The PDK used here is ASAP7 with modified .lib files: the timing, capacitance and power values were changed, while the .lef, .gds and wire RC files are unchanged. All results below are for the modified .lib, and differ from what the original PDK gives.

===== config.mk =====
export PLATFORM = asap7
export DESIGN_NAME = p_pmem_arbiter
export DESIGN_NICKNAME = d
export VERILOG_FILES = /design/src/rtl/p_pmem_arbiter.sv
export SDC_FILE = /design/constraint.sdc
export NUM_CORES = 1
export LEC_CHECK = 0
export BUFFER_PORTS_ARGS = -buffer_cell BUFx4_ASAP7_75t_R
export CAP_MARGIN = 20
export CELL_PAD_IN_SITES_DETAIL_PLACEMENT = 1
export CELL_PAD_IN_SITES_GLOBAL_PLACEMENT = 2
export CORE_AREA = 3 3 44.5 44.7
export CORNER = TC
export DETAILED_ROUTE_END_ITERATION = 7
export DIE_AREA = 0 0 47.5 47.7
export GPL_TIMING_DRIVEN = 0
export PLACE_DENSITY = 0.62
export SYNTH_ARGS = -nofsm -noshare
export SYNTH_HDL_FRONTEND = slang
export SYNTH_SLANG_ARGS = --single-unit
export TC_NLDM_LIB_FILES = /design/modified/asap7sc7p5t_AO_RVT_TT_nldm_211120.lib /design/modified/asap7sc7p5t_INVBUF_RVT_TT_nldm_220122.lib /design/modified/asap7sc7p5t_OA_RVT_TT_nldm_211120.lib /design/modified/asap7sc7p5t_SIMPLE_RVT_TT_nldm_211120.lib /design/modified/asap7sc7p5t_SEQ_RVT_TT_nldm_220123.lib

===== constraint.sdc =====
# times in ps, capacitances in fF
create_clock -name clk -period 273 [get_ports clk]
set_clock_uncertainty 20 [all_clocks]
set_input_delay 27.3 -clock clk [delete_from_list [all_inputs] [get_ports clk]]
set_output_delay 27.3 -clock clk [all_outputs]
set_load 10 [all_outputs]

===== src/rtl/p_pmem_arbiter.sv =====
// p_pmem_arbiter
//   Arbitrates the single physical-memory port between the I-cache and the D-cache
//   line-fill/write-back path. One whole-line transaction is outstanding at a time.
//   Address, op and write data are latched at grant and held for the whole transaction.
//   A one-cycle GAP after each completion absorbs a client still holding its request
//   for one cycle after its resp, so no duplicate transaction is issued.
//
// Optional feature (macro ARB_ROUND_ROBIN_EN):
//   defined   - a last_served register breaks simultaneous I/D requests in favour of the
//               client not served last.
//   undefined - fixed D-over-I priority.
//
// Ports:
//   clk, rst                    clock, synchronous active-high reset
//   i_pmem_read/_address        I-cache line-read request and address
//   i_pmem_rdata/_resp          line data and completion to the I-cache
//   d_pmem_read/_write/_address/_wdata  D-cache read/evict request, address and data
//   d_pmem_rdata/_resp          line data and completion to the D-cache
//   mem_read/_write/_address/_wdata     request to the cacheline adaptor
//   mem_rdata/_resp             line data and completion from the adaptor
module p_pmem_arbiter #(
   parameter int unsigned ADDR_WIDTH = 32,
   parameter int unsigned LINE_WIDTH = 256
) (
   input  logic                  clk,
   input  logic                  rst,
   input  logic                  i_pmem_read,
   input  logic [ADDR_WIDTH-1:0] i_pmem_address,
   output logic [LINE_WIDTH-1:0] i_pmem_rdata,
   output logic                  i_pmem_resp,
   input  logic                  d_pmem_read,
   input  logic                  d_pmem_write,
   input  logic [ADDR_WIDTH-1:0] d_pmem_address,
   input  logic [LINE_WIDTH-1:0] d_pmem_wdata,
   output logic [LINE_WIDTH-1:0] d_pmem_rdata,
   output logic                  d_pmem_resp,
   output logic                  mem_read,
   output logic                  mem_write,
   output logic [ADDR_WIDTH-1:0] mem_address,
   output logic [LINE_WIDTH-1:0] mem_wdata,
   input  logic [LINE_WIDTH-1:0] mem_rdata,
   input  logic                  mem_resp
);

   typedef enum logic [1:0] {StIdle, StIServe, StDServe, StGap} state_e;

   state_e                  state_q, state_d;
   logic [ADDR_WIDTH-1:0]   addr_q, addr_d;
   logic [LINE_WIDTH-1:0]   wdata_q, wdata_d;
   logic                    op_q, op_d;      // 1 = write
   logic                    d_req;
   logic                    d_wins;

   assign d_req = d_pmem_read | d_pmem_write;

`ifdef ARB_ROUND_ROBIN_EN
   logic last_q, last_d;                     // 0 = I served last, 1 = D
   // On a tie, D loses only if it was the one served last.
   assign d_wins = d_req & ~(i_pmem_read & last_q);
`else
   assign d_wins = d_req;
`endif

   // Read data is a straight pass-through; resp qualifies it.
   assign i_pmem_rdata = mem_rdata;
   assign d_pmem_rdata = mem_rdata;
   assign mem_address  = addr_q;
   assign mem_wdata    = wdata_q;

   always_comb begin
      state_d     = state_q;
      addr_d      = addr_q;
      wdata_d     = wdata_q;
      op_d        = op_q;
      mem_read    = 1'b0;
      mem_write   = 1'b0;
      i_pmem_resp = 1'b0;
      d_pmem_resp = 1'b0;
`ifdef ARB_ROUND_ROBIN_EN
      last_d      = last_q;
`endif
      unique case (state_q)
         StIdle: begin
            if (d_wins) begin
               state_d = StDServe;
               addr_d  = d_pmem_address;
               wdata_d = d_pmem_wdata;
               // Write takes precedence if a client asserts both.
               op_d    = d_pmem_write;
            end else if (i_pmem_read) begin
               state_d = StIServe;
               addr_d  = i_pmem_address;
               op_d    = 1'b0;
            end
         end
         StIServe: begin
            mem_read = 1'b1;
            if (mem_resp) begin
               // A client that dropped its request mid-burst gets no resp.
               i_pmem_resp = i_pmem_read;
               state_d     = StGap;
`ifdef ARB_ROUND_ROBIN_EN
               last_d      = 1'b0;
`endif
            end
         end
         StDServe: begin
            mem_read  = ~op_q;
            mem_write = op_q;
            if (mem_resp) begin
               d_pmem_resp = d_req;
               state_d     = StGap;
`ifdef ARB_ROUND_ROBIN_EN
               last_d      = 1'b1;
`endif
            end
         end
         StGap: begin
            state_d = StIdle;
         end
         default: begin
            state_d = StIdle;
         end
      endcase
   end

   always_ff @(posedge clk) begin
      if (rst) begin
         state_q <= StIdle;
         addr_q  <= '0;
         wdata_q <= '0;
         op_q    <= 1'b0;
`ifdef ARB_ROUND_ROBIN_EN
         last_q  <= 1'b0;
`endif
      end else begin
         state_q <= state_d;
         addr_q  <= addr_d;
         wdata_q <= wdata_d;
         op_q    <= op_d;
`ifdef ARB_ROUND_ROBIN_EN
         last_q  <= last_d;
`endif
      end
   end

endmodule


===== asap7_excerpts/config.mk =====
# From asap7/config.mk (excerpt)
# The design's config.mk overrides what is set with ?=.
export DONT_USE_CELLS          = *x1p*_ASAP7* *xp*_ASAP7*
export DONT_USE_CELLS          += SDF* ICG*
export IO_PLACER_H             ?= M4
export IO_PLACER_V             ?= M5
export MIN_ROUTING_LAYER       ?= M2
export MIN_CLK_ROUTING_LAYER   ?= M4
export MAX_ROUTING_LAYER       ?= M7

===== asap7_excerpts/tech.lef =====
# From asap7/lef/asap7_tech_1x_201209.lef (excerpt)
LAYER M2
  TYPE ROUTING ;
  DIRECTION HORIZONTAL ;
  WIDTH 0.018 ;
  PITCH 0.045 0.036 ;
END M2
LAYER M3
  TYPE ROUTING ;
  DIRECTION VERTICAL ;
  PITCH 0.036 ;
  WIDTH 0.018 ;
END M3
LAYER M4
  TYPE ROUTING ;
  DIRECTION HORIZONTAL ;
  PITCH 0.048 ;
  WIDTH 0.024 ;
END M4
LAYER M5
  TYPE ROUTING ;
  DIRECTION VERTICAL ;
  PITCH 0.048 ;
  WIDTH 0.024 ;
END M5
LAYER M6
  TYPE ROUTING ;
  DIRECTION HORIZONTAL ;
  PITCH 0.064 ;
  WIDTH 0.032 ;
END M6
LAYER M7
  TYPE ROUTING ;
  DIRECTION VERTICAL ;
  PITCH 0.064 ;
  WIDTH 0.032 ;
  TYPE ROUTING ;
  DIRECTION VERTICAL ;
END M7
# From asap7/lef/asap7sc7p5t_28_R_1x_220121a.lef (excerpt)
SITE asap7sc7p5t
  CLASS CORE ;
  SIZE 0.054 BY 0.270 ;
END asap7sc7p5t

===== asap7_excerpts/setRC.tcl =====
# From asap7/setRC.tcl (excerpt)
# kohm/um and fF/um, for estimates until the routed wires are extracted.
set_layer_rc -layer M2 -resistance 4.62311E-02 -capacitance 1.84542E-01
set_layer_rc -layer M3 -resistance 3.63251E-02 -capacitance 1.53955E-01
set_layer_rc -layer M4 -resistance 2.03083E-02 -capacitance 1.89434E-01
set_layer_rc -layer M5 -resistance 1.93005E-02 -capacitance 1.71593E-01
set_layer_rc -layer M6 -resistance 1.18619E-02 -capacitance 1.76146E-01
set_layer_rc -layer M7 -resistance 1.25311E-02 -capacitance 1.47030E-01
set_wire_rc -signal -resistance 3.23151E-02 -capacitance 1.73323E-01
set_wire_rc -clock -resistance 5.13971E-02 -capacitance 1.44549E-01

===== asap7_excerpts/modified/cells.lib =====
/* modified .lib (not the original values) */
/* An excerpt, not the whole library; the values are the modified ones that the flow read. Cells:
   for some kinds of gate, the type with the most instances after synthesis (run 1). Some cells of
   the worst setup path after layout (run 1) are included. Some of that path's arcs have their delay
   table, with only the index points near the path's slews and loads. Of an arc's conditions, only
   those that set its delay on the path are kept. The other tables are samples, cut to their first
   index points. All files have the units and conditions of the first. Other cells, attributes and
   tables are omitted. */
/* /design/modified/asap7sc7p5t_AO_RVT_TT_nldm_211120.lib (modified) */
library (asap7sc7p5t_AO_RVT_TT_nldm_211120) {
  delay_model : table_lookup;
  capacitive_load_unit (1,ff);
  leakage_power_unit : "1pW";
  time_unit : "1ps";
  voltage_unit : "1V";
  input_threshold_pct_fall : 50;
  input_threshold_pct_rise : 50;
  nom_voltage : 0.7;
  output_threshold_pct_fall : 50;
  output_threshold_pct_rise : 50;
  slew_lower_threshold_pct_fall : 10;
  slew_lower_threshold_pct_rise : 10;
  slew_upper_threshold_pct_fall : 90;
  slew_upper_threshold_pct_rise : 90;
  lu_table_template (delay_template_7x7_x1) {
    variable_1 : input_net_transition;
    variable_2 : total_output_net_capacitance;
  }
  cell (AO21x1_ASAP7_75t_R) {
    area : 0.08748;
    leakage_power () {
      value : 127.4;
    }
    pin (Y) {
      direction : output;
      function : "(A1 * A2) + (B)";
      timing () {
        related_pin : "A1";
        timing_sense : positive_unate;
        timing_type : combinational;
        cell_rise (delay_template_7x7_x1) {
          index_1 ("5, 10, 20");
          index_2 ("0.72, 1.44, 2.88");
          values ( \
            "19.0162, 22.7486, 29.5307", \
            "20.2798, 24.0104, 30.7863", \
            "22.6008, 26.3353, 33.125" \
          );
        }
      }
    }
    pin (A1) {
      direction : input;
      capacitance : 0.556025;
    }
    pin (A2) {
      direction : input;
      capacitance : 0.57002;
    }
    pin (B) {
      direction : input;
      capacitance : 0.570737;
    }
  }
}
/* /design/modified/asap7sc7p5t_INVBUF_RVT_TT_nldm_220122.lib (modified) */
library (asap7sc7p5t_INVBUF_RVT_TT_nldm_211120) {
  lu_table_template (delay_template_7x7_x1) {
    variable_1 : input_net_transition;
    variable_2 : total_output_net_capacitance;
  }
  power_lut_template (power_template_7x7_x1) {
    variable_1 : input_transition_time;
    variable_2 : total_output_net_capacitance;
  }
  cell (BUFx12f_ASAP7_75t_R) {
    area : 0.26244;
    pin (Y) {
      direction : output;
      function : "A";
      timing () {
        related_pin : "A";
        timing_sense : positive_unate;
        timing_type : combinational;
        cell_fall (delay_template_7x7_x1) {
          index_1 ("5, 10, 20, 40, 80");
          index_2 ("5.76, 11.52, 23.04");
          values ( \
            "17.7159, 20.2888, 24.5808", \
            "19.7523, 22.3322, 26.6454", \
            "23.5685, 26.139, 30.4222", \
            "30.0718, 32.7271, 37.1288", \
            "38.9763, 41.8485, 46.4481" \
          );
        }
      }
    }
    pin (A) {
      direction : input;
      capacitance : 1.78059;
    }
  }
  cell (BUFx2_ASAP7_75t_R) {
    area : 0.0729;
    leakage_power () {
      value : 130.969;
    }
    pin (Y) {
      direction : output;
      function : "A";
      internal_power () {
        related_pin : "A";
        rise_power (power_template_7x7_x1) {
          index_1 ("5, 10, 20");
          index_2 ("1.44, 2.88");
          values ( \
            "0.239834, 0.251304", \
            "0.234804, 0.245321", \
            "0.224334, 0.231048" \
          );
        }
      }
    }
    pin (A) {
      direction : input;
      capacitance : 0.406052;
    }
  }
  cell (INVx1_ASAP7_75t_R) {
    area : 0.04374;
    leakage_power () {
      value : 45.5313;
    }
    pin (Y) {
      direction : output;
      function : "!A";
      timing () {
        related_pin : "A";
        timing_sense : negative_unate;
        timing_type : combinational;
        cell_rise (delay_template_7x7_x1) {
          index_1 ("5, 10");
          index_2 ("0.72, 1.44");
          values ( \
            "7.11436, 10.1365", \
            "8.96034, 11.9644" \
          );
        }
      }
    }
    pin (A) {
      direction : input;
      capacitance : 0.489743;
    }
  }
}
/* /design/modified/asap7sc7p5t_OA_RVT_TT_nldm_211120.lib (modified) */
library (asap7sc7p5t_OA_RVT_TT_nldm_211120) {
  lu_table_template (delay_template_7x7_x1) {
    variable_1 : input_net_transition;
    variable_2 : total_output_net_capacitance;
  }
  power_lut_template (power_template_7x7_x1) {
    variable_1 : input_transition_time;
    variable_2 : total_output_net_capacitance;
  }
  cell (OA211x2_ASAP7_75t_R) {
    area : 0.11664;
    leakage_power () {
      value : 201.226;
    }
    pin (Y) {
      direction : output;
      function : "(A1 * B * C) + (A2 * B * C)";
      timing () {
        related_pin : "B";
        timing_sense : positive_unate;
        timing_type : combinational;
        when : "(A1 * A2 * C)";
        cell_fall (delay_template_7x7_x1) {
          index_1 ("5, 10");
          index_2 ("1.44, 2.88, 5.76, 11.52");
          values ( \
            "33.6864, 37.5351, 43.7061, 53.9844", \
            "35.362, 39.243, 45.3776, 55.6525" \
          );
        }
      }
      internal_power () {
        related_pin : "C";
        when : "(!A1 * A2 * B)";
        rise_power (power_template_7x7_x1) {
          index_1 ("5, 10");
          index_2 ("1.44, 2.88");
          values ( \
            "0.260905, 0.269475", \
            "0.258172, 0.266935" \
          );
        }
      }
    }
    pin (A1) {
      direction : input;
      capacitance : 0.551544;
    }
    pin (A2) {
      direction : input;
      capacitance : 0.584106;
    }
    pin (B) {
      direction : input;
      capacitance : 0.445008;
    }
    pin (C) {
      direction : input;
      capacitance : 0.457033;
    }
  }
}
/* /design/modified/asap7sc7p5t_SIMPLE_RVT_TT_nldm_211120.lib (modified) */
library (asap7sc7p5t_SIMPLE_RVT_TT_nldm_211120) {
  lu_table_template (delay_template_7x7_x1) {
    variable_1 : input_net_transition;
    variable_2 : total_output_net_capacitance;
  }
  cell (AND2x2_ASAP7_75t_R) {
    area : 0.08748;
    leakage_power () {
      value : 218.688;
    }
    pin (Y) {
      direction : output;
      function : "(A * B)";
      timing () {
        related_pin : "A";
        timing_sense : positive_unate;
        timing_type : combinational;
        cell_rise (delay_template_7x7_x1) {
          index_1 ("5, 10, 20");
          index_2 ("1.44, 2.88, 5.76");
          values ( \
            "18.6405, 22.0778, 28.0498", \
            "19.8025, 23.2294, 29.2244", \
            "22.017, 25.4381, 31.4177" \
          );
        }
      }
    }
    pin (A) {
      direction : input;
      capacitance : 0.541325;
    }
    pin (B) {
      direction : input;
      capacitance : 0.589481;
    }
  }
  cell (NAND2x1_ASAP7_75t_R) {
    area : 0.08748;
    leakage_power () {
      value : 111.307;
    }
    pin (Y) {
      direction : output;
      function : "(!A) + (!B)";
      timing () {
        related_pin : "A";
        timing_sense : negative_unate;
        timing_type : combinational;
        cell_rise (delay_template_7x7_x1) {
          index_1 ("5, 10");
          index_2 ("0.72, 1.44");
          values ( \
            "10.3771, 13.3413", \
            "12.0925, 15.154" \
          );
        }
      }
    }
    pin (A) {
      direction : input;
      capacitance : 0.792146;
    }
    pin (B) {
      direction : input;
      capacitance : 0.792265;
    }
  }
  cell (NOR2x1_ASAP7_75t_R) {
    area : 0.08748;
    leakage_power () {
      value : 67.2915;
    }
    pin (Y) {
      direction : output;
      function : "(!A * !B)";
      timing () {
        related_pin : "A";
        timing_sense : negative_unate;
        timing_type : combinational;
        cell_rise (delay_template_7x7_x1) {
          index_1 ("5, 10");
          index_2 ("0.72, 1.44");
          values ( \
            "8.73638, 11.3774", \
            "10.1517, 12.8136" \
          );
        }
      }
    }
    pin (A) {
      direction : input;
      capacitance : 0.86117;
    }
    pin (B) {
      direction : input;
      capacitance : 0.874775;
    }
  }
  cell (OR2x2_ASAP7_75t_R) {
    area : 0.08748;
    leakage_power () {
      value : 196.744;
    }
    pin (Y) {
      direction : output;
      function : "(A) + (B)";
      timing () {
        related_pin : "B";
        timing_sense : positive_unate;
        timing_type : combinational;
        cell_fall (delay_template_7x7_x1) {
          index_1 ("5, 10");
          index_2 ("1.44, 2.88");
          values ( \
            "17.2826, 19.8969", \
            "18.315, 20.9171" \
          );
        }
      }
    }
    pin (A) {
      direction : input;
      capacitance : 0.440844;
    }
    pin (B) {
      direction : input;
      capacitance : 0.453065;
    }
  }
}
/* /design/modified/asap7sc7p5t_SEQ_RVT_TT_nldm_220123.lib (modified) */
library (asap7sc7p5t_SEQ_RVT_TT_nldm_220123) {
  lu_table_template (delay_template_7x7) {
    variable_1 : input_net_transition;
    variable_2 : total_output_net_capacitance;
  }
  power_lut_template (passive_power_template_7x1) {
    variable_1 : input_transition_time;
  }
  cell (DFFHQNx1_ASAP7_75t_R) {
    area : 0.2916;
    leakage_power () {
      value : 248.116;
    }
    pin (QN) {
      direction : output;
      function : "IQN";
      timing () {
        related_pin : "CLK";
        timing_sense : non_unate;
        timing_type : rising_edge;
        cell_fall (delay_template_7x7) {
          index_1 ("5, 10, 20");
          index_2 ("1.44, 2.88, 5.76");
          values ( \
            "53.6668, 62.4816, 75.6535", \
            "55.5085, 64.3241, 77.4964", \
            "58.9778, 67.7916, 80.9671" \
          );
        }
      }
    }
    pin (CLK) {
      direction : input;
      capacitance : 0.384536;
      internal_power () {
        when : "(!D * !QN)";
        fall_power (passive_power_template_7x1) {
          index_1 ("5, 10");
          values ( \
            "0.900924, 0.895536" \
          );
        }
      }
    }
    pin (D) {
      direction : input;
      capacitance : 0.452646;
    }
    ff (IQN,IQNN) {
      clocked_on : "CLK";
      next_state : "!D";
    }
  }
}

The following results are with the modified .lib, not the original.
### Word-level counts from Yosys, hierarchy flattened

Cells that the tools add are included.

| cells by class | value |
|---|---|
| equal/unequal tests | 5 |
| muxes and demuxes | 14 |
| bitwise gates (word level) | 2 |
| reductions and logical operators | 6 |

Operators by type and width:

| operator | count |
|---|---|
| $mux W32 | 2 |
| $mux W1 | 7 |
| $mux W2 | 3 |
| $pmux W2 S3 | 1 |
| $reduce_and A2 Y1 | 3 |
| $eq A2 B2 Y1 const B | 2 |
| $ne A3 B3 Y1 const B | 1 |
| $eq A2 B1 Y1 const B | 1 |
| $logic_not A2 Y1 | 1 |
| $ne A2 B1 Y1 const B | 1 |
| $pmux W1 S2 | 1 |
| $reduce_bool A2 Y1 | 1 |
| $reduce_or A2 Y1 | 1 |
| $not A1 Y1 | 1 |
| $or A1 B1 Y1 | 1 |

| word-level totals | value |
|---|---|
| flip-flop bits (word level) | 291 |
| output and inout port bits | 804 |
| word-level logic and storage cells | 31 |

### Longest topological paths before layout

Gate-level depths: netlist (run 1).

| depth | value |
|---|---|
| depth in word-level cells | 4 |
| depth in mapped cells | 6 |

### Worst setup path before layout (run 1)

Ideal clock, no wire load.

| timing path | value |
|---|---|
| kind | register -> register |
| start | register state_q[0] |
| end | register wdata_q[100] (netlist: mem_wdata[100]) |
| library setup time | 6.9 ps |
| arrival time | 216.4 ps |
| required time | 246.1 ps |
| setup slack | 29.6 ps |
| stages on the path, launching flop included | 6 |
| buffers on the path | 2 |
| period minus slack after synthesis | 243.4 ps |
| path through | DFFHQNx1 > OA211x2 > BUFx6f > BUFx4f > OR2x2 > OA211x2 |

| on the way | value |
|---|---|
| cells in the longest elaborated chain, start to end | 2 |

Ends and longest elaborated chain:

| item | line | text |
|---|---|---|
| start, declared | 47 | `state_e state_q, state_d;` |
| start signal, assigned | 129 | `state_q <= StIdle;` |
| start signal, assigned | 137 | `state_q <= state_d;` |
| $logic_not A2 Y1 | 82 | `unique case (state_q)` |
| $reduce_and A2 Y1 (no line) | n/a |  |
| end signal, assigned | 139 | `wdata_q <= wdata_d;` |
| end, declared | 49 | `logic [LINE_WIDTH-1:0] wdata_q, wdata_d;` |

Every way passes these cells.
A chain may end at the register's enable or synchronous reset.

### Worst setup path after layout (run 1)

| timing path | value |
|---|---|
| start | register state_q[1] |
| end | register wdata_q[70] (netlist: mem_wdata[70]) |

The elaborated chain is that of the path after synthesis.

### Cells and area after synthesis (run 1), for the excerpt's cell types

Instances and area:

| cell type | count | area (um^2) |
|---|---|---|
| BUFx2 | 577 | 42.063 |
| INVx1 | 292 | 12.772 |
| DFFHQNx1 | 291 | 84.856 |
| OA211x2 | 291 | 33.942 |
| OR2x2 | 256 | 22.395 |
| AO21x1 | 67 | 5.861 |
| AND2x2 | 4 | 0.350 |
| NAND2x1 | 1 | 0.087 |
| NOR2x1 | 1 | 0.087 |
| types not in the excerpt (8) | 82 | 8.777 |
| all cells | 1,862 | 211.191 |

### Worst setup path after layout (run 1), arc by arc

Extracted parasitics: loads include the wires, and delays are computed at the effective capacitance, not at the whole load.

| launch | value |
|---|---|
| kind | register -> register |
| launch clock arrival | 101.4 ps |

Arc by arc:

| cell type | arc | edge in and out | input wire delay (ps) | input transition (ps) | fanout | load (fF) | cell delay (ps) |
|---|---|---|---|---|---|---|---|
| DFFHQNx1 | CLK->QN | rise->fall | 0.0 | 14.9 | 2 | 1.99 | 60.4 |
| BUFx3 | A->Y | fall->fall | 0.2 | 31.3 | 3 | 2.32 | 29.3 |
| BUFx6f | A->Y | fall->fall | 0.2 | 11.7 | 3 | 2.18 | 19.3 |
| OA211x2 | B->Y | fall->fall | 0.3 | 7.8 | 3 | 4.02 | 40.7 |
| BUFx6f | A->Y | fall->fall | 0.2 | 24.2 | 3 | 8.24 | 27.0 |
| BUFx12f | A->Y | fall->fall | 4.9 | 23.1 | 9 | 17.29 | 27.5 |
| BUFx6f | A->Y | fall->fall | 5.5 | 25.5 | 1 | 1.92 | 24.1 |
| BUFx12f | A->Y | fall->fall | 0.1 | 7.9 | 5 | 3.31 | 17.7 |
| OR2x2 | B->Y | fall->fall | 0.4 | 7.5 | 1 | 0.51 | 16.1 |
| OA211x2 | B->Y | fall->fall | 0.0 | 6.1 | 1 | 0.67 | 32.0 |

| end of the path | value |
|---|---|
| arrival time | 407.3 ps |
| required time | 350.9 ps |
| setup slack | -56.4 ps |

The following results are with the modified .lib, not the original.
==> results.cfg, run 1 <==
[grt]
grt_max_degree = 19
gr-total-overflow = 0
grt_pass1_wl_mm = 22.2
first_global_vias = 24000
grt_usage_pct = 8.97

[clocking]
root_buffer = BUFx8
cts_tree = built
clock_path_buffers = 3
htree_levels = 1
clk_latency_ps = 101
clock-sinks = 291
clk_pin_slew_ps = 15
cts_buffers = 24

[drt]
routed.top_layer = M7
drtPass1Iterations = 4
final_antenna_net_count = 0
finalWirelength_mm = 18.4
dr_wl_m3_mm = 6.73
via_per_inst = 5.81
wl_m4_mm = 3.80
wl_m2_mm = 5.84
vias = 26800
drt_iter0_markers = 309
drc = 0
drt-wirelength-per-cell_um = 3.97

[worst_hold_path]
hold_path.class = in2reg

[worst_setup_path]
path_buf_inv = 6
required_ps = 351
start_kind = register
crit_family = buffers and inverters
cp_cell_sequence = BUFx3 > BUFx6f > OA211x2 > BUFx6f > BUFx12f > BUFx6f > BUFx12f > OR2x2 > OA211x2
crit_slowest_cell = DFFHQNx1
slowest_delay_ps = 60
cp-end-kind = register
path_max_fanout = 9
cp_common_cell = BUFx6f
crit_arrival_ps = 407
critPathKind = reg2reg

[sta]
period_minus_slack_ps = 329
post-route-period-util_pct = 121
rsz0062_at_grt = true
worst_slew_pin_slew_ps = 108
fin_ws_ps = -56.4
slew_viol_final = 0
hold_violations = 0
slew_headroom_pct = 66.3
fmax_ghz = 3.04
setup_viol = 290

[run]
drv_cap = 0

[floorplan]
rows = 153
die-area_mm2 = 0.00227
die_h_um = 47.7
io_pins = 1386
fp.coreArea_mm2 = 0.00171
die-width_um = 47.5
start_util_pct = 12.3

[finish]
diodes = 0
syn_to_final_growth_pct = 110
finalNonFillerCells = 4618
drive_gt1_share_pct = 84.8
nNetsFinal = 4802

[run_status]
violations = negative setup slack
status = finished, violations left

[yosys]
yosys_warnings = 1
synth_common_cells = 577 x BUFx2, 292 x INVx1, 291 x DFFHQNx1, 291 x OA211x2, 256 x OR2x2
synth-main-ff-cell = DFFHQNx1
syn-cell-area_um2 = 211
synth.most_common_cell = BUFx2
syn_inst = 1862
yosysUniqueCellTypes = 17
netlist.area_leader.share_pct = 40.2
synth-seq-cells = 291
synth.area.top_cells = DFFHQNx1 40%, BUFx2 20%, OA211x2 16%
yosysSeqAreaShare_pct = 40.2
synth_area_leader_cell = DFFHQNx1
synthArstFlopShare_pct = 0
syn_avg_cell_area_um2 = 0.113
syn_nets = 2444

[power]
ir_worst_vdd_uv = 5410
powerDensity_mw_per_mm2 = 18000
power_leakage_nw = 445
total_power_mw = 7.99

[placement]
dp_hpwl_mm = 15.7
place_ws_ps = -36.3
placed_cells = 3372
numPortBuffers = 1127
routabilityCongestion = 0.587
==> cell type report <==
| cell class | count | area (µm²) |
|---|---|---|
| fill | 9623 | 1270 |
| buffer | 617 | 49.2 |
| tap | 383 | 11.2 |
| multi-input combinational | 659 | 66.7 |
| sequential | 291 | 84.9 |
| inverter | 292 | 13.0 |
| clock inverter | 14 | 2.06 |
| timing repair buffer | 2335 | 209 |
| clock buffer | 27 | 7.57 |
==> what timing repair did <==
action                                 4_1_cts  5_1_grt
setup endpoints to repair                  407      513
gates resized for setup                    143       23
hold buffers                               693      473
endpoints found under the hold margin      291      254
setup buffers                               23        5
pin swaps                                    5        3
gates cloned                                13        2
==> sequential cells by signal, indices dropped and copies added (netlist names) <==
| name | count |
|---|---|
| state_q | 2 |
| mem_wdata | 256 |
| op_q | 1 |
| mem_address | 32 |
==> cell families after synthesis <==
kind of cell / synth area share [%]
buf+inv: 28.2
compound gates: 20.5
flops: 40.2
simple gates: 11.1
==> cells in the final DEF (no fill, tap or decap) <==
cell          netlist  final
AND4x1              1      1
NOR2x1              1      1
OA211x2           291    291
CKINVDCx6p67        0      1
INVx2               0     19
BUFx8               0      3
AND2x2              4      4
OR2x2             256    256
DFFHQNx1          291    291
CKINVDCx11          0      1
INVx4               0      2
NAND2x1             1      1
BUFx6f              6     31
BUFx12f             0     39
OA31x2              1      1
BUFx16f             0     21
BUFx3              15     32
AND3x1              2      2
INVx1             292    278
BUFx4               0   1109
OR3x1               3      3
BUFx2             577   1741
CKINVDCx5p33        0      1
AO21x1             67     67
BUFx4f             22      3
INVx3               0      3
CKINVDCx8           0      1
OA21x2             32     32
==> through the flow <==
step	TNS [ps]	hold slack (ps)	cell area (µm²)	util, %
2_1_floorplan	0	24.7	211	-
3_3_place_gp	-5673	50.8	337	19.7
3_5_place_dp	-5652	51.0	337	19.7
4_1_cts	-10757	-45.1	407	23.8
5_1_grt	-12488	0.197	443	25.9
6_report	-9636	6.08	443	25.9
==> power breakdown <==
part	internal, mW	switching (mW)
registers	2.48	0.0458
logic	2.19	1.97
clock network	0.822	0.480
total	5.49	2.50
==> tightest hold or removal path, cell delays in order <==
cell and delay, ps:
BUFx4 24, OA21x2 16, AO21x1 20, BUFx2 21
OA211x2 29
==> metal layers <==
metal  GRT usage, %  up-vias
M3             13.9     2205
M4             10.6      881
M6           0.0752        6
M7                0        -
M5             5.83       10
M2             14.9    13600
M1                -    10100
==> worst paths after layout <==
check                                                  from                          end  slack, ps  cells after the start
worst min register to register  mem_wdata[124]$_SDFFE_PP0P_  mem_wdata[124]$_SDFFE_PP0P_         73                      3
worst min-delay path                      d_pmem_address[6]  mem_address[6]$_SDFFE_PP0P_          6                      5
worst max register to register      state_q[1]$_SDFFE_PP0P_   mem_wdata[70]$_SDFFE_PP0P_        -56                      9
worst max-delay path                state_q[1]$_SDFFE_PP0P_   mem_wdata[70]$_SDFFE_PP0P_        -56                      9
Note: power is estimated with default switching activity, not from simulation.
==> run 2, diff against run 1 <==
--- a/config.mk
+++ b/config.mk
@@ -9,12 +9,12 @@
 export CAP_MARGIN = 20
 export CELL_PAD_IN_SITES_DETAIL_PLACEMENT = 1
 export CELL_PAD_IN_SITES_GLOBAL_PLACEMENT = 2
-export CORE_AREA = 3 3 44.5 44.7
+export CORE_AREA = 0.5 0.5 47.2 47.4
 export CORNER = TC
 export DETAILED_ROUTE_END_ITERATION = 7
-export DIE_AREA = 0 0 47.5 47.7
+export DIE_AREA = 0 0 47.7 47.9
 export GPL_TIMING_DRIVEN = 0
-export PLACE_DENSITY = 0.62
+export PLACE_DENSITY = 0.54
 export SYNTH_ARGS = -nofsm -noshare
 export SYNTH_HDL_FRONTEND = slang
 export SYNTH_SLANG_ARGS = --single-unit
The following results are with the modified .lib, not the original.
==> run 2 against run 1 <==
Net effect:
- the run still ends with negative setup slack unresolved
- worst setup slack better by 24 ps
- wire length fell by 18%
- critical path depth down 4
- sequential share of layout area barely moved
- non-clock buffer count fell by 193
- clock power up 39%
- via count decreased by 5.3%
- cell area shrank 0.13%
- sequential power about the same
- sequential cell count is the same
- count of clock-buffer cells in the layout is 6 higher
- total power is 8.2% higher
- critical endpoint is now d_pmem_resp
- largest cell class unchanged
- largest power group unchanged
==> results.cfg, run 2 (synthesis results as in run 1) <==
[sta]
hold_violations = 0
slew_viol_final = 0
period_minus_slack_ps = 305
rsz0062_at_grt = true
worst_slew_pin_slew_ps = 117
fmax_ghz = 3.28
fin_ws_ps = -32.1
setup_viol = 250
slew_headroom_pct = 63.6
post-route-period-util_pct = 112

[clocking]
clock_path_buffers = 3
cts_tree = built
htree_levels = 1
root_buffer = BUFx16f
clk_pin_slew_ps = 15
clock-sinks = 291
clk_latency_ps = 88
cts_buffers = 25

[worst_setup_path]
required_ps = 226
cp_cell_sequence = BUFx3 > INVx2 > AND2x2 > OA211x2 > BUFx6f
slowest_delay_ps = 56
path_max_fanout = 3
start_kind = register
rr_worst_depth = 8
crit_arrival_ps = 258
cp-end-kind = primary output
critPathKind = reg2out
crit_slowest_cell = DFFHQNx1

[power]
power_leakage_nw = 452
seq_power_share_pct = 29.1
p_int_mw = 6.11
sw_frac_of_total_pct = 29.3
pwr-share-comb_pct = 49.9
p_sw_mw = 2.53
powerDensity_mw_per_mm2 = 19500
p_clk_share_pct = 21.0
ir_worst_vdd_uv = 5610

[floorplan]
die-width_um = 47.7
die_h_um = 47.9
io_pins = 1386
start_util_pct = 9.69
rows = 173
die-area_mm2 = 0.00228
fp.coreArea_mm2 = 0.00218

[finish]
most-common-layout-cells = 1,518 x BUFx2, 1,070 x BUFx4, 291 x OA211x2, 291 x DFFHQNx1, 289 x INVx1
largest_reg_flops = 256
nNetsFinal = 4610
fillers = 10900
drive_gt1_share_pct = 83.9
syn_to_final_growth_pct = 110
final_common_cell = BUFx2
diodes = 0
fin_util_pct = 20.3

[drt]
via_per_inst = 5.67
drt-wirelength-per-cell_um = 3.37
drc = 0
final_antenna_net_count = 0
drtPass1Iterations = 3
drt_iter0_markers = 274
finalWirelength_mm = 15.1
vias = 25400

[run]
drv_cap = 0

[run_status]
status = finished, violations left
violations = negative setup slack

[placement]
numPortBuffers = 1127
dp_hpwl_mm = 12.6
place_ws_ps = -46.6
routabilityCongestion = 0.639

[grt]
grt_pass1_wl_mm = 19.1
grt_usage_pct = 7.46
grt_max_degree = 18
gr-total-overflow = 0
first_global_vias = 24200

[worst_hold_path]
hold_path.class = in2reg
worstHoldPathCells = 5
==> run 2: path summary, 6_finish.rpt <==
check,slack [ps],from,end
setup reg to reg,-30,state_q[0]$_SDFFE_PP0P_,mem_wdata[84]$_SDFFE_PP0P_
hold / removal,8,d_pmem_address[5],mem_address[5]$_SDFFE_PP0P_
hold reg to reg,73,mem_wdata[151]$_SDFFE_PP0P_,mem_wdata[151]$_SDFFE_PP0P_
setup / recovery,-32,state_q[1]$_SDFFE_PP0P_,d_pmem_resp
==> run 2: layer usage <==
layer	wire length, µm	share of wire (%)	vias to the layer above	GRT usage [%]
M7	0	0	-	0
M3	5840	39	2011	11.8
M2	5550	37	12800	14.6
M4	2570	17	882	7.08
M1	-	-	9713	-
M5	1140	7.5	14	3.92
M6	18	0.12	4	0.0737
==> run 2: metrics by stage <==
| step | hold slack (ps) | setup TNS (ps) | total power, mW | area [µm²] | cells |
|---|---|---|---|---|---|
| final | 7.54 | -3743 | 8.64 | 442 | 4480 |
| after global routing | -0.449 | -7900 | 8.89 | 442 | 4480 |
| after CTS | -31.1 | -7000 | 8.48 | 416 | 4204 |
| after detailed placement | 50.8 | -9282 | 6.16 | 339 | 3422 |
| after global placement | 50.7 | -9256 | 6.16 | 339 | 3422 |
| after floorplan | 24.7 | 0 | 4.99 | 211 | 1862 |
==> run 2: timing repair <==
action                                  4_1_cts  5_1_grt
gates resized for setup                     215      132
pin swaps                                     5       20
gates cloned                                 23       16
endpoints found under the setup margin      321      289
hold buffers                                701      253
setup buffers                                12       19
hold endpoints to repair                    291      230
==> run 2: area by class of cell <==
class / count / area, µm² / share of cell area (%)
clock inverter: 13 / 2.01 / 0.455
inverter: 292 / 12.8 / 2.90
timing repair buffer: 2145 / 199 / 45.1
tap: 433 / 12.6 / 2.85
buffer: 614 / 52.6 / 11.9
multi-input combinational: 659 / 66.8 / 15.1
clock buffer: 33 / 11.3 / 2.56
sequential: 291 / 84.9 / 19.2
==> run 2: power groups by stage <==
stage / Clock (mW) / Combinational [mW] / Sequential [mW]
after floorplan: 0 / 2.41 / 2.58
after global routing: 1.90 / 4.46 / 2.52
after CTS: 1.86 / 4.10 / 2.52
after global placement: 0 / 3.58 / 2.58
final: 1.81 / 4.31 / 2.52
after detailed placement: 0 / 3.58 / 2.58
==> run 2: worst max-delay path: cells and delay by family, from the launching register on <==
family                 cells  cell delay, ps
AND/OR/NAND/NOR            1              21
AO/OA/AOI/OAI              1              36
flip-flops                 1              56
buffers and inverters      3              55
==> run 3, diff against run 2 <==
--- a/config.mk
+++ b/config.mk
@@ -14,7 +14,8 @@
 export DETAILED_ROUTE_END_ITERATION = 7
 export DIE_AREA = 0 0 47.7 47.9
 export GPL_TIMING_DRIVEN = 0
-export PLACE_DENSITY = 0.54
+export PLACE_DENSITY_LB_ADDON = 0.1
+export SLEW_MARGIN = 5
 export SYNTH_ARGS = -nofsm -noshare
 export SYNTH_HDL_FRONTEND = slang
 export SYNTH_SLANG_ARGS = --single-unit
The following results are with the modified .lib, not the original.
==> run 3 against run 2 <==
Net effect:
- maximum frequency fell by 3.0%
- via count fell by 5.1%
- largest cell class unchanged
- combinational power fell by 8.8%
- the run still ends with negative setup slack unresolved
==> results.cfg, run 3 (synthesis results as in run 1) <==
[grt]
grt_usage_pct = 6.13
first_global_vias = 23100
grt_max_degree = 18
grt_pass1_wl_mm = 16.5
gr-total-overflow = 0

[finish]
fin_util_pct = 19.5
final_cell_area_um2 = 425
most-common-layout-cells = 1,496 x BUFx2, 1,125 x BUFx4, 291 x OA211x2, 291 x DFFHQNx1, 290 x INVx1
finalNonFillerCells = 4408
fillers = 11000
largest_reg_flops = 256
final_common_cell = BUFx2
syn_to_final_growth_pct = 101
nNetsFinal = 4539
diodes = 0
drive_gt1_share_pct = 83.5

[drt]
via_per_inst = 5.47
drt_iter0_markers = 243
drt-wirelength-per-cell_um = 2.79
wl_m4_mm = 1.64
dr_wl_m3_mm = 4.80
routed.top_layer = M6
drtPass1Iterations = 4
drc = 0
final_antenna_net_count = 0
vias = 24100
wl_m2_mm = 4.76
finalWirelength_mm = 12.3

[floorplan]
rows = 173
start_util_pct = 9.69
die_h_um = 47.9
die-width_um = 47.7
io_pins = 1386
die-area_mm2 = 0.00228
fp.coreArea_mm2 = 0.00218

[worst_setup_path]
crit_arrival_ps = 374
critPathKind = reg2reg
start_kind = register
required_ps = 333
path_max_fanout = 10
cp-end-kind = register

[sta]
fin_ws_ps = -41.6
post-route-period-util_pct = 115
period_minus_slack_ps = 315
hold_slack_ps = 3.23
rsz0062_at_grt = true
hold_violations = 0
fmax_ghz = 3.18
slew_headroom_pct = 77.4
setup_viol = 284
worst_slew_pin_slew_ps = 72.2
slew_viol_final = 0
setup_tns_ps = -8322

[placement]
routabilityCongestion = 0.564
placed_cells = 3422
numPortBuffers = 1127
place_ws_ps = -50.5
place_area_um2 = 339
dp_hpwl_mm = 10.2

[run_status]
violations = negative setup slack
status = finished, violations left

[worst_hold_path]
hold_path.class = in2reg

[power]
power_leakage_nw = 427
powerDensity_mw_per_mm2 = 19300
total_power_mw = 8.21
ir_worst_vdd_uv = 6090

[clocking]
clk_pin_slew_ps = 16
cts_buffers = 25
clock_path_buffers = 3
clk_latency_ps = 87
htree_levels = 1
clock-sinks = 291
cts_tree = built
root_buffer = BUFx16f

[run]
drv_cap = 0
-- run 3: cell count changes in the layout (fill, tap and decap cells not counted), moves of 2 or more --
cell and delta:
INVx6 -2, BUFx4 +55, INVx5 -2, INVx2 +2, BUFx4f -54, INVx4 +5
BUFx2 -22, BUFx6f -16, BUFx12f -51, BUFx3 +15
-- run 3: layer usage --
layer / GRT usage [%] / vias up
M6: 0 / 0
M5: 3.28 / 6
M7: 0 / -
M2: 12.5 / 11800
M1: - / 9570
M4: 4.65 / 866
M3: 10.2 / 1828
-- run 3: area by class of cell --
class                      count  area [µm²]  share of cell area (%)
sequential                   291        84.9                    20.0
inverter                     292        12.8                    3.01
buffer                       618        49.1                    11.6
clock inverter                14        1.36                   0.319
clock buffer                  31        11.1                    2.60
multi-input combinational    659        66.8                    15.7
tap                          433        12.6                    2.97
timing repair buffer        2070         186                    43.9
-- run 3: final timing paths --
kind,from,to,slack (ps),depth (start not counted)
min,d_pmem_read,op_q$_SDFFE_PP0P_,3,4
max reg2reg,state_q[0]$_SDFFE_PP0P_,mem_wdata[121]$_SDFFE_PP0P_,-42,7
min reg2reg,mem_wdata[20]$_SDFFE_PP0P_,mem_wdata[20]$_SDFFE_PP0P_,73,3
max,state_q[0]$_SDFFE_PP0P_,mem_wdata[121]$_SDFFE_PP0P_,-42,7
-- run 3: what timing repair did --
item,4_1_cts,5_1_grt
setup buffers,7,6
hold buffers,696,222
endpoints found under the hold margin,291,222
endpoints found under the setup margin,235,292
gates resized for setup,37,53
cloned,3,10
pin swaps,3,4
-- run 3: worst max-delay path, stage by stage, from the launching register on --
cell      delay, ps
DFFHQNx1         67
BUFx3            30
OA211x2          52
BUFx6f           31
BUFx12f          24
BUFx12f          24
OR2x2            17
OA211x2          32
-- run 3: where the power goes --
group	leakage, nW	internal [mW]	total, mW	switching, mW
Sequential	71.4	2.48	2.52	0.0442
Combinational	338	2.06	3.93	1.87
Clock	18.2	1.26	1.76	0.499
Total	427	5.80	8.21	2.41
